[config.mk]
export PLATFORM = ihp-sg13g2
export DESIGN_NAME = cpe_lsu
export DESIGN_NICKNAME = d
export VERILOG_FILES = /design/src/rtl/cpe_pkg.sv /design/src/rtl/lsu_align.sv /design/src/rtl/cpe_lsu.sv
export SDC_FILE = /design/constraint.sdc
export NUM_CORES = 1
export LEC_CHECK = 0
export BUFFER_PORTS_ARGS = -buffer_cell sg13g2_buf_2
export CORE_ASPECT_RATIO = 0.5
export CORE_MARGIN = 20
export CORE_UTILIZATION = 47
export DETAILED_ROUTE_END_ITERATION = 7
export PLACE_DENSITY = 0.8
export SYNTH_ARGS = -nofsm -noshare
export SYNTH_HDL_FRONTEND = slang
export SYNTH_SLANG_ARGS = --single-unit
[constraint.sdc]
create_clock -name clk_w_i -period 1.1 [get_ports clk_w_i]
set_input_delay 0.165 -clock clk_w_i [delete_from_list [all_inputs] [get_ports clk_w_i]]
set_output_delay 0.165 -clock clk_w_i [all_outputs]
set_load 0.005 [all_outputs]
[src/rtl/cpe_pkg.sv]
// Shared definitions for the cpe core and its load/store unit.
package cpe_pkg;

   // funct3 encodings for loads and stores (instr[14:12])
   localparam logic [2:0] F3_B  = 3'b000;
   localparam logic [2:0] F3_H  = 3'b001;
   localparam logic [2:0] F3_W  = 3'b010;
   localparam logic [2:0] F3_BU = 3'b100;
   localparam logic [2:0] F3_HU = 3'b101;

   typedef enum logic [2:0] {
      IDLE   = 3'd0,
      REQ    = 3'd1,
      WAIT_R = 3'd2,
      DONE   = 3'd3,
      ERR    = 3'd4
   } lsu_state_t;

endpackage

[src/rtl/lsu_align.sv]
// Combinational datapath for the LSU: legality check, byte enables,
// store lane steering and load extraction/extension.
// Store-side inputs come from the live core request; load-side inputs
// come from the funct3/addr[1:0] latched when the request was issued.
module lsu_align
   import cpe_pkg::*;
(
   input  logic        i_rd,
   input  logic        i_wr,
   input  logic [2:0]  i_funct3,
   input  logic [1:0]  i_addr_lo,
   input  logic [31:0] i_wr_data,
   input  logic [2:0]  i_ld_funct3,
   input  logic [1:0]  i_ld_addr_lo,
   input  logic [31:0] i_rdata,
   output logic [3:0]  o_be,
   output logic [31:0] o_wdata,
   output logic [31:0] o_ld_data,
   output logic        o_illegal
);

   logic        w_ld_ok;
   logic        w_st_ok;
   logic        w_misalign;
   logic [7:0]  w_byte;
   logic [15:0] w_half;
   logic        w_sext;

   // legality of the live request: size/sign encoding and natural alignment
   always_comb begin
      w_ld_ok = (i_funct3 == F3_B) || (i_funct3 == F3_H) || (i_funct3 == F3_W) ||
                (i_funct3 == F3_BU) || (i_funct3 == F3_HU);
      w_st_ok = (i_funct3 == F3_B) || (i_funct3 == F3_H) || (i_funct3 == F3_W);
      case (i_funct3[1:0])
         2'b01:   w_misalign = i_addr_lo[0];
         2'b10:   w_misalign = |i_addr_lo;
         default: w_misalign = 1'b0;
      endcase
      o_illegal = (i_rd & i_wr) | (i_rd & ~w_ld_ok) | (i_wr & ~w_st_ok) |
                  ((i_rd | i_wr) & w_misalign);
   end

   // byte enables and store lane replication
   always_comb begin
      case (i_funct3[1:0])
         2'b00: begin
            o_be    = 4'b0001 << i_addr_lo;
            o_wdata = {4{i_wr_data[7:0]}};
         end
         2'b01: begin
            o_be    = 4'b0011 << {i_addr_lo[1], 1'b0};
            o_wdata = {2{i_wr_data[15:0]}};
         end
         default: begin
            o_be    = 4'b1111;
            o_wdata = i_wr_data;
         end
      endcase
   end

   // pick the addressed lane of the read word and extend it
   always_comb begin
      case (i_ld_addr_lo)
         2'd0:    w_byte = i_rdata[7:0];
         2'd1:    w_byte = i_rdata[15:8];
         2'd2:    w_byte = i_rdata[23:16];
         default: w_byte = i_rdata[31:24];
      endcase
      w_half = i_ld_addr_lo[1] ? i_rdata[31:16] : i_rdata[15:0];
      w_sext = ~i_ld_funct3[2];
      case (i_ld_funct3[1:0])
         2'b00:   o_ld_data = {{24{w_sext & w_byte[7]}}, w_byte};
         2'b01:   o_ld_data = {{16{w_sext & w_half[15]}}, w_half};
         default: o_ld_data = i_rdata;
      endcase
   end

endmodule

[src/rtl/cpe_lsu.sv]
// Load/store unit: turns one core load/store into one aligned bus
// transaction, stalling the core until it completes.
//
// state  | meaning
// IDLE   | waiting for a core request; illegal ones divert to ERR
// REQ    | bus request asserted, bus fields held until grant
// WAIT_R | read granted, waiting for read data
// DONE   | access complete for one cycle, core released
// ERR    | one-cycle error pulse, nothing sent to the bus
module cpe_lsu
   import cpe_pkg::*;
(
   input  logic        clk_w_i,
   input  logic        res_w_i_h,
   input  logic        mem_rd_w_i_h,
   input  logic        mem_wr_w_i_h,
   input  logic [2:0]  funct_3_w_i,
   input  logic [31:0] addr_w_i,
   input  logic [31:0] wr_data_w_i,
   output logic [31:0] rd_data_w_o,
   output logic        stall_w_o_h,
   output logic        err_w_o_h,
   output logic        bus_req_w_o_h,
   output logic        bus_we_w_o_h,
   output logic [31:0] bus_addr_w_o,
   output logic [3:0]  bus_be_w_o,
   output logic [31:0] bus_wdata_w_o,
   input  logic        bus_gnt_w_i_h,
   input  logic        bus_rvalid_w_i_h,
   input  logic [31:0] bus_rdata_w_i
);

   lsu_state_t  r_state;
   lsu_state_t  w_state_nxt;
   logic [2:0]  r_funct3;
   logic [1:0]  r_addr_lo;
   logic        r_we;
   logic [31:0] r_addr;
   logic [3:0]  r_be;
   logic [31:0] r_wdata;
   logic [31:0] r_rd_data;
   logic        w_req;
   logic        w_illegal;
   logic [3:0]  w_be;
   logic [31:0] w_wdata;
   logic [31:0] w_ld_data;

   assign w_req = mem_rd_w_i_h | mem_wr_w_i_h;

   lsu_align u_align (
      .i_rd         (mem_rd_w_i_h),
      .i_wr         (mem_wr_w_i_h),
      .i_funct3     (funct_3_w_i),
      .i_addr_lo    (addr_w_i[1:0]),
      .i_wr_data    (wr_data_w_i),
      .i_ld_funct3  (r_funct3),
      .i_ld_addr_lo (r_addr_lo),
      .i_rdata      (bus_rdata_w_i),
      .o_be         (w_be),
      .o_wdata      (w_wdata),
      .o_ld_data    (w_ld_data),
      .o_illegal    (w_illegal)
   );

   // state register
   always_ff @(posedge clk_w_i) begin
      if (res_w_i_h) r_state <= IDLE;
      else           r_state <= w_state_nxt;
   end

   // next-state logic
   always_comb begin
      w_state_nxt = r_state;
      case (r_state)
         IDLE:    if (w_req) w_state_nxt = w_illegal ? ERR : REQ;
         REQ:     if (bus_gnt_w_i_h) w_state_nxt = r_we ? DONE : WAIT_R;
         WAIT_R:  if (bus_rvalid_w_i_h) w_state_nxt = DONE;
         DONE:    w_state_nxt = IDLE;
         ERR:     w_state_nxt = IDLE;
         default: w_state_nxt = IDLE;
      endcase
   end

   // state-decoded outputs; stall covers the request cycle in IDLE so the
   // core freezes before the FSM has even left IDLE
   always_comb begin
      bus_req_w_o_h = (r_state == REQ);
      err_w_o_h     = (r_state == ERR);
      stall_w_o_h   = ~res_w_i_h &
                      (((r_state == IDLE) & w_req) | (r_state == REQ) | (r_state == WAIT_R));
   end

   // bus fields latched only on IDLE->REQ so they stay put until grant;
   // load result captured on rvalid in WAIT_R and cleared on an illegal access
   always_ff @(posedge clk_w_i) begin
      if (res_w_i_h) begin
         r_funct3  <= 3'b000;
         r_addr_lo <= 2'b00;
         r_we      <= 1'b0;
         r_addr    <= 32'h0;
         r_be      <= 4'h0;
         r_wdata   <= 32'h0;
         r_rd_data <= 32'h0;
      end else begin
         if ((r_state == IDLE) && w_req && !w_illegal) begin
            r_funct3  <= funct_3_w_i;
            r_addr_lo <= addr_w_i[1:0];
            r_we      <= mem_wr_w_i_h;
            r_addr    <= {addr_w_i[31:2], 2'b00};
            r_be      <= w_be;
            r_wdata   <= w_wdata;
         end
         if ((r_state == IDLE) && w_req && w_illegal) r_rd_data <= 32'h0;
         if ((r_state == WAIT_R) && bus_rvalid_w_i_h) r_rd_data <= w_ld_data;
      end
   end

   assign bus_we_w_o_h  = r_we;
   assign bus_addr_w_o  = r_addr;
   assign bus_be_w_o    = r_be;
   assign bus_wdata_w_o = r_wdata;
   assign rd_data_w_o   = r_rd_data;

endmodule
==> results of run 1 <==
cell families (layout without fill, tap and decap cells):
logic type,Yosys count,count (layout),synth area share (%)
AND/OR/NAND/NOR,253,253,19.9
AO/OA/AOI/OAI,179,179,18.2
flip-flops,107,107,51.9
buffers and inverters,63,351,6.34
multiplexers,18,18,3.63
other,2,109,0.144
placed cells by master (no fill, tap or decap), types with 25 or more instances in the layout:
cell type	count
a21o_1	47
nand2_1	91
nor2_2	28
a21oi_1	55
a21oi_2	42
buf_8	25
dfrbpq_1	104
buf_1	50
buf_2	230
nand2_2	44
buf_16	26
tiehi	107
per-stage QoR:
| stage | hold slack [ns] | util (%) | cells |
|---|---|---|---|
| final | 0.0394 | 75.2 | 1017 |
| after global routing | 0.0213 | 75.2 | 1017 |
| after CTS | 0.0206 | 70.3 | 1009 |
| after detailed placement | 0.290 | 65.0 | 983 |
| after global placement | 0.282 | 65.0 | 982 |
| after floorplan | 0.271 | - | 729 |
registers in the layout (all words and copies together), names as in the netlist:
register / flops
bus_we_w_o_h: 1
bus_addr_w_o: 30
r_state: 3
bus_wdata_w_o: 32
rd_data_w_o: 32
r_funct3: 3
r_addr_lo: 2
bus_be_w_o: 4
path summary, 6_finish.rpt:
check	end	cells after the start
worst max-delay path	r_addr_lo[0]	8
worst min-delay path	bus_addr_w_o[12]	3
worst max register to register	r_addr_lo[0]	8
worst min register to register	bus_addr_w_o[4]	2
power by group:
group	total (mW)	internal (mW)	switching, mW
sequential	5.53	5.47	0.0591
clock	3.33	2.19	1.14
combinational	1.31	0.667	0.645
worst reg2reg max path, stage by stage, from the launching register on:
cell and delay [ns]:
dfrbpq_2 0.19, nor3_2 0.11, nor2b_2 0.13, and3_2 0.20, buf_8 0.11, buf_8 0.08, buf_16 0.07, nand2_1 0.05
a21oi_1 0.09
metal layers:
layer   GRT usage (%)  wire [um]
Metal2           25.7      16100
Metal3           12.8       9970
Metal5              0          0
Metal4          0.721       1160
layout make-up:
class	instances	area (sq um)	share of cell area (%)
clock buffers	17	749	4.90
clock inverters	5	27.2	0.178
repair buffers	322	3590	23.5
flip-flops and latches	107	5250	34.3
tie cells	109	791	5.18
inverters	7	38.1	0.249
multi-input cells	450	4850	31.7
what timing repair did:
item | 4_1_cts | 5_1_grt
setup buffers | 4 | 8
endpoints found under the setup margin | 81 | 103
gates resized for setup | 43 | 152
pin swaps | 9 | 53
==> qor.log, run 1 <==
INFO  floorplanning  floorplan.initialDensity=49.7%
INFO  synthesis      netlist.area_leader.share=51.9%
INFO  critical_path  r2r_startpoint=r_state[0]
INFO  cells_and_area design.final.nets=1,119
INFO  timing         total_negative_setup_slack=-1.03ns
INFO  global_routing grt_use_total=9.31%
INFO  run_status     violations=fanout limit, setup timing
INFO  critical_path  cp_data_arrival_time=1.34ns
INFO  floorplanning  taps=0
INFO  placed_design  hpwlAfterDp=21,100um
INFO  drt            drt-total-wl=27,300um
INFO  timing         setup_ws=-0.0837ns
INFO  drt            avgViaCountPerCell=5.49
INFO  drt            detail_route.wl_per_cell=26.8um
INFO  clocking       cts_root_buf=buf_8
INFO  clocking       worst_skew_pair.late_latency=0.30ns
INFO  global_routing grt_pass1_vias=5,494
INFO  critical_path  cp_num_buf_inv=3
INFO  drt            drtAntennaViolNets=0
INFO  timing         timing.final.hold_violations=0
INFO  synthesis      post-synth-top-area-cell=dfrbpq_1
INFO  clocking       h-tree-depth=4
INFO  synthesis      synthesis.yosys.warnings=1
INFO  placed_design  globalplace.congestion=0.546
INFO  critical_path  critical_path.most_common_cell=buf_8
INFO  critical_path  timing.critical_path.from=r_state[0]
INFO  placed_design  placed_cell_area=13,200squm
INFO  drt            initialDrtViolationCount=311
INFO  drt            detail_route.first_pass.iterations=4
INFO  drt            route.detailed.drc=0
INFO  clocking       cts_hold_buffers=0
INFO  clocking       cts_made_buffers=17
INFO  cells_and_area insertedDiodeCount=0
INFO  run_status     run_status=finished with violations
INFO  critical_path  cpLargestDelayFamily=simple AND/OR/NAND/NOR gates
INFO  synthesis      post_synth_main_area_contributors=dfrbpq_1 (52%), nand2_1 (9.7%), a21oi_1 (8.6%)
INFO  cells_and_area drive_gt1_share=42.3%
INFO  synthesis      synth_area=10,100squm
INFO  cells_and_area design_area=15,300squm
INFO  clocking       clkSinkCount=107
INFO  critical_path  setup.worst_path.start_class=flip-flop
INFO  synthesis      synth_most_common_cell=nand2_1
INFO  critical_path  crit_chain=nor3_2 > nor2b_2 > and3_2 > buf_8 > buf_8 > buf_16 > nand2_1 > a21oi_1
INFO  synthesis      synth_instances=622
INFO  synthesis      synth_flop_cell=dfrbpq_1
INFO  floorplanning  die-width=247um
INFO  floorplanning  die_h=144um
INFO  clocking       clock_tree.buffer_depth=2
INFO  drt            route.vias.total=5,585
INFO  critical_path  r2r_setup_slack=-0.08ns
INFO  critical_path  master_of_the_slowest_instance_on_the_critical_path=and3_2
INFO  pwr            cellLeakagePower=443nW
INFO  timing         share_of_the_cycle_needed_by_the_critical_path_after_routing=108%
INFO  global_routing grt_max_degree=17
INFO  clocking       clk_pin_slew=0.03ns
INFO  synthesis      synth.cells.most_frequent=nand2_1 (135), dfrbpq_1 (107), a21oi_1 (96)
INFO  floorplanning  fp.dieArea=35,600squm
INFO  global_routing grt_antenna_before_repair=0
INFO  critical_path  timing.critical_path.required=1.26ns
INFO  worst_hold_path min-delay-path-class=in2reg
INFO  placed_design  dp_worst_setup_slack=-0.246ns
INFO  pwr            p_per_area=665nW/um^2
INFO  synthesis      synthDistinctLibCells=30
INFO  synthesis      synthesis.area_per_instance=16.3squm
INFO  global_routing grt_remaining_overflow=0
INFO  global_routing grt_pass1_wl=38,000um
INFO  critical_path  critPathMaxFanout=6
INFO  timing         clock-skew-final=0.00504ns
INFO  clocking       tritoncts_clock_tree=built
INFO  floorplanning  io-pin-count=209
INFO  worst_hold_path min_from=addr_w_i[12]
INFO  critical_path  critical_path.max_stage_delay=0.20ns
INFO  timing         worst-slew-pin-transition=0.278ns
INFO  cells_and_area area.growth.synth_to_final=51.2%
INFO  timing         grt_setup_unrepaired=true
INFO  pwr            total_power=10.2mW
INFO  synthesis      synth_seq_cells=107
INFO  cells_and_area nFillCells=886
INFO  timing         timing_max_transition_violations_final=0
INFO  timing         finalWorstPathRequiredPeriod=1.18ns
INFO  critical_path  setup.worst_path.class=reg2reg
INFO  synthesis      share_of_the_yosys_chip_area_belonging_to_registers=51.9%
INFO  timing         max_clock_freq=845MHz
INFO  timing         setup_viol=35
INFO  timing         slew_headroom=88.9%
INFO  floorplanning  num_rows=26
INFO  pwr            max-vdd-ir-drop=12.7mV
INFO  critical_path  crit_path_end_kind=flip-flop
INFO  floorplanning  floorplan.core_area=20,300squm
INFO  timing         pins_over_their_fanout_limit=1
INFO  job            max_cap_viol_count=0
INFO  placed_design  placement.io_buffers=206
Note: power is estimated with default switching activity, not from simulation.
==> run 2, diff against run 1 <==
--- a/config.mk
+++ b/config.mk
@@ -6,11 +6,13 @@
 export NUM_CORES = 1
 export LEC_CHECK = 0
 export BUFFER_PORTS_ARGS = -buffer_cell sg13g2_buf_2
+export CELL_PAD_IN_SITES_DETAIL_PLACEMENT = 0
+export CELL_PAD_IN_SITES_GLOBAL_PLACEMENT = 1
 export CORE_ASPECT_RATIO = 0.5
 export CORE_MARGIN = 20
-export CORE_UTILIZATION = 47
+export CORE_UTILIZATION = 36
 export DETAILED_ROUTE_END_ITERATION = 7
-export PLACE_DENSITY = 0.8
+export PLACE_DENSITY = 0.79
 export SYNTH_ARGS = -nofsm -noshare
 export SYNTH_HDL_FRONTEND = slang
 export SYNTH_SLANG_ARGS = --single-unit
==> qor.log, run 2 (synthesis gave the netlist of run 1 again) <==
INFO  pwr            max-vdd-ir-drop=43.6mV [+240%]
INFO  drt            detail_route.wl_per_cell=26.3um [-1.7%]
INFO  floorplanning  num_rows=30 [+15%]
INFO  clocking       clock_tree.buffer_depth=2 [unchanged]
INFO  placed_design  hpwlAfterDp=21,800um [+3.3%]
INFO  global_routing grt_antenna_before_repair=0 [unchanged]
INFO  floorplanning  taps=0 [unchanged]
INFO  cells_and_area design_area=15,000squm [-1.6%]
INFO  floorplanning  die_h=158um [+10%]
INFO  cells_and_area insertedDiodeCount=0 [unchanged]
INFO  cells_and_area most-common-layout-cells=buf_2 (219), nand2_1 (116), tiehi (107)
INFO  timing         worst-slew-pin-transition=0.281ns [+0.00210 ns]
INFO  critical_path  crit_path_end_kind=flip-flop
INFO  clocking       clk_pin_slew=0.03ns [about the same]
INFO  floorplanning  die-width=277um [+12%]
INFO  timing         share_of_the_cycle_needed_by_the_critical_path_after_routing=102% [-5.8 points]
INFO  timing         setup_ws=-0.0199ns [+0.0638 ns]
INFO  critical_path  critPathMaxFanout=7 [+1]
INFO  timing         timing_max_transition_violations_final=0 [unchanged]
INFO  floorplanning  fp.dieArea=43,900squm [+23%]
INFO  clocking       h-tree-depth=4 [unchanged]
INFO  clocking       cts_made_buffers=17 [unchanged]
INFO  timing         timing.final.hold_violations=0 [unchanged]
INFO  pwr            p_per_area=671nW/um^2 [+0.82%]
INFO  critical_path  timing.critical_path.required=1.27ns [about the same]
INFO  drt            route.detailed.drc=0 [unchanged]
INFO  cells_and_area ff_latch_area=5250squm [about the same]
INFO  run_status     violations=fanout limit, setup timing
INFO  job            max_cap_viol_count=0 [unchanged]
INFO  critical_path  setup.worst_path.start_class=flip-flop
INFO  cells_and_area layout.cells.most_common=buf_2
INFO  clocking       cts_hold_buffers=0 [unchanged]
INFO  worst_hold_path min-delay-path-class=in2reg
INFO  cells_and_area drive_gt1_share=36.4% [-5.9 points]
INFO  global_routing grt_use_total=7.79% [-1.5 points]
INFO  timing         finalWorstPathRequiredPeriod=1.12ns [-0.0638 ns]
INFO  floorplanning  floorplan.initialDensity=37.7% [-12 points]
INFO  pwr            total_power=10.1mW [-0.83%]
INFO  placed_design  globalplace.congestion=0.519 [-4.9%]
INFO  pwr            cellLeakagePower=836nW [+89%]
INFO  timing         grt_setup_unrepaired=true
INFO  timing         slew_headroom=88.8% [about the same]
INFO  run_status     run_status=finished with violations
INFO  timing         max_clock_freq=893MHz [+5.7%]
INFO  timing         pins_over_their_fanout_limit=1 [unchanged]
INFO  drt            avgViaCountPerCell=5.25 [-4.3%]
INFO  cells_and_area nFillCells=1,532 [+73%]
INFO  drt            initialDrtViolationCount=247 [-21%]
INFO  global_routing grt_remaining_overflow=0 [unchanged]
INFO  global_routing grt_max_degree=17 [unchanged]
INFO  critical_path  setup.worst_path.class=reg2reg
INFO  placed_design  dp_worst_setup_slack=-0.0956ns [+0.151 ns]
INFO  clocking       worst_skew_pair.late_latency=0.29ns [about the same]
INFO  drt            detail_route.first_pass.iterations=4 [unchanged]
INFO  global_routing grt_pass1_wl=40,000um [+5.3%]
INFO  drt            drtAntennaViolNets=0 [unchanged]
INFO  cells_and_area design.final.nets=1,117 [-0.18%]
INFO  drt            route.vias.total=5,333 [-4.5%]
INFO  placed_design  placed_cell_area=13,300squm [+0.48%]
INFO  cells_and_area multi_input_area=4620squm [-4.6%]
INFO  placed_design  placement.io_buffers=206 [unchanged]
INFO  global_routing grt_pass1_vias=5,495 [+0.018%]
INFO  drt            drt-total-wl=26,700um [-1.9%]
INFO  clocking       clkSinkCount=107 [unchanged]
INFO  clocking       cts_root_buf=buf_8
INFO  timing         clock-skew-final=0.00600ns [+0.000965 ns]
INFO  floorplanning  io-pin-count=209 [unchanged]
INFO  cells_and_area area.growth.synth_to_final=48.8%
INFO  floorplanning  floorplan.core_area=26,800squm [+32%]
INFO  clocking       tritoncts_clock_tree=built
INFO  critical_path  cp_data_arrival_time=1.29ns [-0.05 ns]
INFO  timing         setup_viol=10 [-71%]
-- run 2: cell count changes in the layout (fill, tap and decap cells not counted), moves of 4 or more --
| cell | delta |
|---|---|
| nand2_1 | +25 |
| nand2_2 | -25 |
| nor2_1 | +17 |
| nor2_2 | -17 |
| buf_2 | -11 |
| a21oi_1 | +9 |
| a21oi_2 | -9 |
| buf_1 | +4 |
| buf_8 | +4 |
| nor3_1 | +4 |
| nor3_2 | -4 |
-- run 2: metrics by stage --
stage	util [%]	hold WS (ns)	setup TNS, ns	instances
final	56.0	0.0399	-0.0691	1015
after global routing	56.0	0.0237	-7.04	1015
after CTS	52.9	0.0204	-0.00180	1006
after detailed placement	49.5	0.289	-5.48	984
after global placement	49.5	0.285	-3.17	984
after floorplan	-	0.271	-0.461	729
-- run 2: critical path, cell delays in order (launching register included) --
cell	delay [ns]
dfrbpq_1	0.18
buf_2	0.09
nand2b_2	0.12
nor3_2	0.13
nand2b_1	0.10
buf_8	0.12
buf_16	0.09
a21oi_1	0.08
a21o_1	0.09
-- run 2: where the power goes --
part	total (mW)	internal, mW	switching [mW]
Sequential	5.53	5.47	0.0579
Clock	3.35	2.19	1.16
Combinational	1.21	0.619	0.594
Total	10.1	8.28	1.81
-- run 2: final timing paths --
path                     from  slack [ns]          endpoint  cells after the start
max reg2reg        r_state[0]       -0.02   rd_data_w_o[30]                      8
min reg2reg  bus_addr_w_o[10]        0.29  bus_addr_w_o[10]                      2
max                r_state[0]       -0.02   rd_data_w_o[30]                      8
min              addr_w_i[26]        0.04  bus_addr_w_o[26]                      3
-- run 2: cell type report --
cell class / instances / area share, %
Clock inverter: 5 / 0.181
Tie cell: 109 / 5.26
Timing Repair Buffer: 320 / 23.7
Clock buffer: 17 / 4.98
Inverter: 7 / 0.253
Multi-Input combinational cell: 450 / 30.7
Sequential cell: 107 / 34.9
-- run 2: repair_timing --
action,4_1_cts,5_1_grt
resized for setup,26,119
pin swaps,3,15
setup buffers,0,10
endpoints found under the setup margin,78,106
-- run 2: routing by layer --
layer   wire length, um  GRT usage, %  vias to the layer above
Metal1                -             -                     2867
Metal2            16800          22.1                     2368
Metal3             9360          10.3                       98
Metal4              603             0                        0
Metal5                0             0                        -
==> run 3, diff against run 2 <==
--- a/config.mk
+++ b/config.mk
@@ -10,9 +10,11 @@
 export CELL_PAD_IN_SITES_GLOBAL_PLACEMENT = 1
 export CORE_ASPECT_RATIO = 0.5
 export CORE_MARGIN = 20
-export CORE_UTILIZATION = 36
+export CORE_UTILIZATION = 37
 export DETAILED_ROUTE_END_ITERATION = 7
 export PLACE_DENSITY = 0.79
+export REMOVE_ABC_BUFFERS = 1
 export SYNTH_ARGS = -nofsm -noshare
 export SYNTH_HDL_FRONTEND = slang
+export SYNTH_HIERARCHICAL = 1
 export SYNTH_SLANG_ARGS = --single-unit
==> qor.log, run 3 <==
INFO  run_status     run_status=finished with violations
INFO  run_status     violations=fanout limit, setup timing
INFO  global_routing grt_max_degree=17 [unchanged]
INFO  synthesis      synthesis.yosys.warnings=4 [+3]
INFO  synthesis      synth_area=11,500squm [+13%]
INFO  cells_and_area insertedDiodeCount=0 [unchanged]
INFO  global_routing grt_antenna_before_repair=0 [unchanged]
INFO  synthesis      share_of_the_yosys_chip_area_belonging_to_registers=45.7% [-6.1 points]
INFO  global_routing grt_pass1_vias=6,102 [+11%]
INFO  drt            route.detailed.drc=0 [unchanged]
INFO  timing         timing_max_transition_violations_final=0 [unchanged]
INFO  timing         timing.final.hold_violations=0 [unchanged]
INFO  timing         setup_ws=-0.0594ns [-0.0395 ns]
INFO  timing         total_negative_setup_slack=-2.32ns [-2.25 ns]
INFO  floorplanning  die_h=164um [+3.8%]
INFO  drt            wl_metal4=304um [-50%]
INFO  job            max_cap_viol_count=0 [unchanged]
INFO  cells_and_area design_area=17,000squm [+13%]
INFO  timing         slew_headroom=89.9% [+1.1 points]
INFO  drt            drtAntennaViolNets=0 [unchanged]
INFO  synthesis      synth.cells.most_frequent=nand2_1 (152), dfrbpq_1 (107), nand2_2 (80)
INFO  placed_design  dp_worst_setup_slack=-0.370ns [-0.274 ns]
INFO  drt            route.vias.total=5,824 [+9.2%]
INFO  floorplanning  fp.dieArea=47,500squm [+8.2%]
INFO  floorplanning  taps=0 [unchanged]
INFO  cells_and_area nFillCells=1,652 [+7.8%]
INFO  timing         finalWorstPathRequiredPeriod=1.16ns [+0.0395 ns]
INFO  cells_and_area layout.cells.most_common=buf_2
INFO  critical_path  critPathMaxFanout=8 [+1]
INFO  critical_path  setup.worst_path.start_class=input port
INFO  synthesis      post_synth_main_area_contributors=dfrbpq_1 (46%), nand2_1 (9.6%), a21oi_2 (8.9%)
INFO  drt            detail_route.first_pass.iterations=4 [unchanged]
INFO  floorplanning  floorplan.initialDensity=38.1% [+0.44 points]
INFO  cells_and_area area.growth.synth_to_final=48.7% [about the same]
INFO  floorplanning  die-width=289um [+4.3%]
INFO  floorplanning  num_rows=32 [+6.7%]
INFO  synthesis      synth_instances=702 [+13%]
INFO  floorplanning  floorplan.core_area=30,100squm [+12%]
INFO  timing         clock-skew-final=0.00555ns [-0.000456 ns]
INFO  timing         fin_hold_ws=0.0373ns [-0.00257 ns]
INFO  critical_path  setup.worst_path.class=in2reg
INFO  pwr            max-vdd-ir-drop=31.0mV [-29%]
INFO  synthesis      post-synth-top-area-cell=dfrbpq_1
INFO  clocking       clock_tree.buffer_depth=2 [unchanged]
INFO  synthesis      synth_most_common_cell=nand2_1
INFO  placed_design  placedCellCount=1,067 [+8.4%]
INFO  timing         setup_viol=74 [+64]
INFO  timing         worst-slew-pin-transition=0.253ns [-0.0279 ns]
INFO  global_routing grt_pass1_wl=43,300um [+8.2%]
INFO  critical_path  timing.critical_path.required=1.27ns [about the same]
INFO  worst_hold_path min-delay-path-class=in2reg
INFO  timing         share_of_the_cycle_needed_by_the_critical_path_after_routing=105% [+3.6 points]
INFO  cells_and_area multi_input_area=5770squm [+25%]
INFO  drt            detail_route.wl_per_cell=25.8um [-2.2%]
INFO  drt            drt-total-wl=28,800um [+7.6%]
INFO  drt            initialDrtViolationCount=277 [+12%]
INFO  clocking       cts_root_buf=buf_8
INFO  clocking       h-tree-depth=4 [unchanged]
INFO  cells_and_area most-common-layout-cells=buf_2 (219), nand2_2 (168), tiehi (107)
INFO  synthesis      synthDistinctLibCells=32 [+6.7%]
INFO  placed_design  globalplace.congestion=0.525 [+1.0%]
INFO  synthesis      synthesis.area_per_instance=16.3squm [+0.45%]
INFO  cells_and_area final-instance-count-excl-fill=1,117 [+10%]
INFO  clocking       clk_pin_slew=0.03ns [about the same]
INFO  cells_and_area drive_gt1_share=52.2% [+16 points]
INFO  clocking       cts_made_buffers=17 [unchanged]
INFO  drt            dr_wl_metal3=9630um [+2.9%]
INFO  drt            routedLengthmetal2=18,800um [+12%]
INFO  floorplanning  io-pin-count=209 [unchanged]
INFO  timing         grt_setup_unrepaired=true
INFO  cells_and_area fin_util=56.6% [+0.61 points]
INFO  pwr            total_power=11.6mW [+15%]
INFO  global_routing grt_remaining_overflow=0 [unchanged]
INFO  timing         pins_over_their_fanout_limit=1 [unchanged]
INFO  placed_design  hpwlAfterDp=22,900um [+5.2%]
INFO  drt            route.top_layer_used=Metal4
INFO  synthesis      synth_flop_cell=dfrbpq_1
INFO  placed_design  placement.io_buffers=206 [unchanged]
INFO  synthesis      synth_seq_cells=107 [unchanged]
INFO  timing         max_clock_freq=863MHz [-3.4%]
INFO  clocking       worst_skew_pair.late_latency=0.30ns [about the same]
INFO  cells_and_area design.final.nets=1,219 [+9.1%]
INFO  placed_design  placed_cell_area=14,700squm [+11%]
INFO  cells_and_area ff_latch_area=5250squm [+0.10%]
INFO  clocking       tritoncts_clock_tree=built
INFO  global_routing grt_use_total=7.85% [+0.056 points]
INFO  critical_path  cp_data_arrival_time=1.33ns [+0.04 ns]
INFO  clocking       clkSinkCount=107 [unchanged]
INFO  drt            avgViaCountPerCell=5.21 [-0.77%]
INFO  critical_path  crit_path_end_kind=flip-flop
INFO  pwr            cellLeakagePower=953nW [+14%]
INFO  synthesis      netlist.area_leader.share=45.7% [-6.1 points]
INFO  pwr            p_per_area=681nW/um^2 [+1.6%]
run 3: cell count changes in the layout (fill, tap and decap cells not counted), sizes merged, moves of 9 or more:
cell / previous run / this run
a21o: 47 / 1
a21oi: 97 / 113
a22oi: 18 / 9
and2: 15 / 3
buf: 337 / 371
mux2: 16 / 27
nand2: 135 / 232
nand3: 2 / 58
nor2: 43 / 9
nor2b: 16 / 25
nor3: 28 / 5
run 3: final timing paths:
check / slack, ns / endpoint / depth (start not counted) / start
max reg2reg: -0.04 / bus_addr_w_o[14] / 8 / r_state[0]
min reg2reg: 0.29 / bus_addr_w_o[22] / 2 / bus_addr_w_o[22]
max: -0.06 / bus_addr_w_o[14] / 12 / funct_3_w_i[0]
min: 0.04 / bus_addr_w_o[25] / 3 / addr_w_i[25]
run 3: cell families after synthesis:
| kind of cell | synth area share [%] |
|---|---|
| AOI/OAI and AO/OA | 15.3 |
| other | 0.127 |
| muxes | 4.29 |
| and+or+nand+nor | 26.6 |
| DFF | 45.7 |
| buffers and inverters | 7.95 |
run 3: layout make-up:
class,instances,share of cell area (%)
Clock buffer,17,4.40
Tie cell,109,4.64
Inverter,5,0.170
Multi-Input combinational cell,520,33.9
Clock inverter,5,0.160
Timing Repair Buffer,354,25.9
Sequential cell,107,30.8
run 3: timing repair:
action                                  CTS  global route
setup buffers                            16            16
pin swaps                                 8            60
hold buffers                              0             0
resized for setup                       107            93
endpoints found under the setup margin   86           105
run 3: metal layers:
layer	vias up	track usage [%]
Metal5	-	0
Metal4	0	0.0378
Metal3	57	9.94
Metal2	2620	23.2
Metal1	3147	-
run 3: power breakdown:
group	internal (mW)	switching, mW
registers	5.60	0.118
logic	1.39	1.14
clock network	2.19	1.16
total	9.18	2.42
run 3: worst max-delay path: stages:
cell	delay (ns)
buf_8	0.06
nor2_2	0.06
nand3_1	0.11
a21oi_1	0.10
o21ai_1	0.10
nor4_2	0.13
nor2b_2	0.19
buf_8	0.13
buf_8	0.08
buf_16	0.07
nand2_2	0.05
a21oi_2	0.07
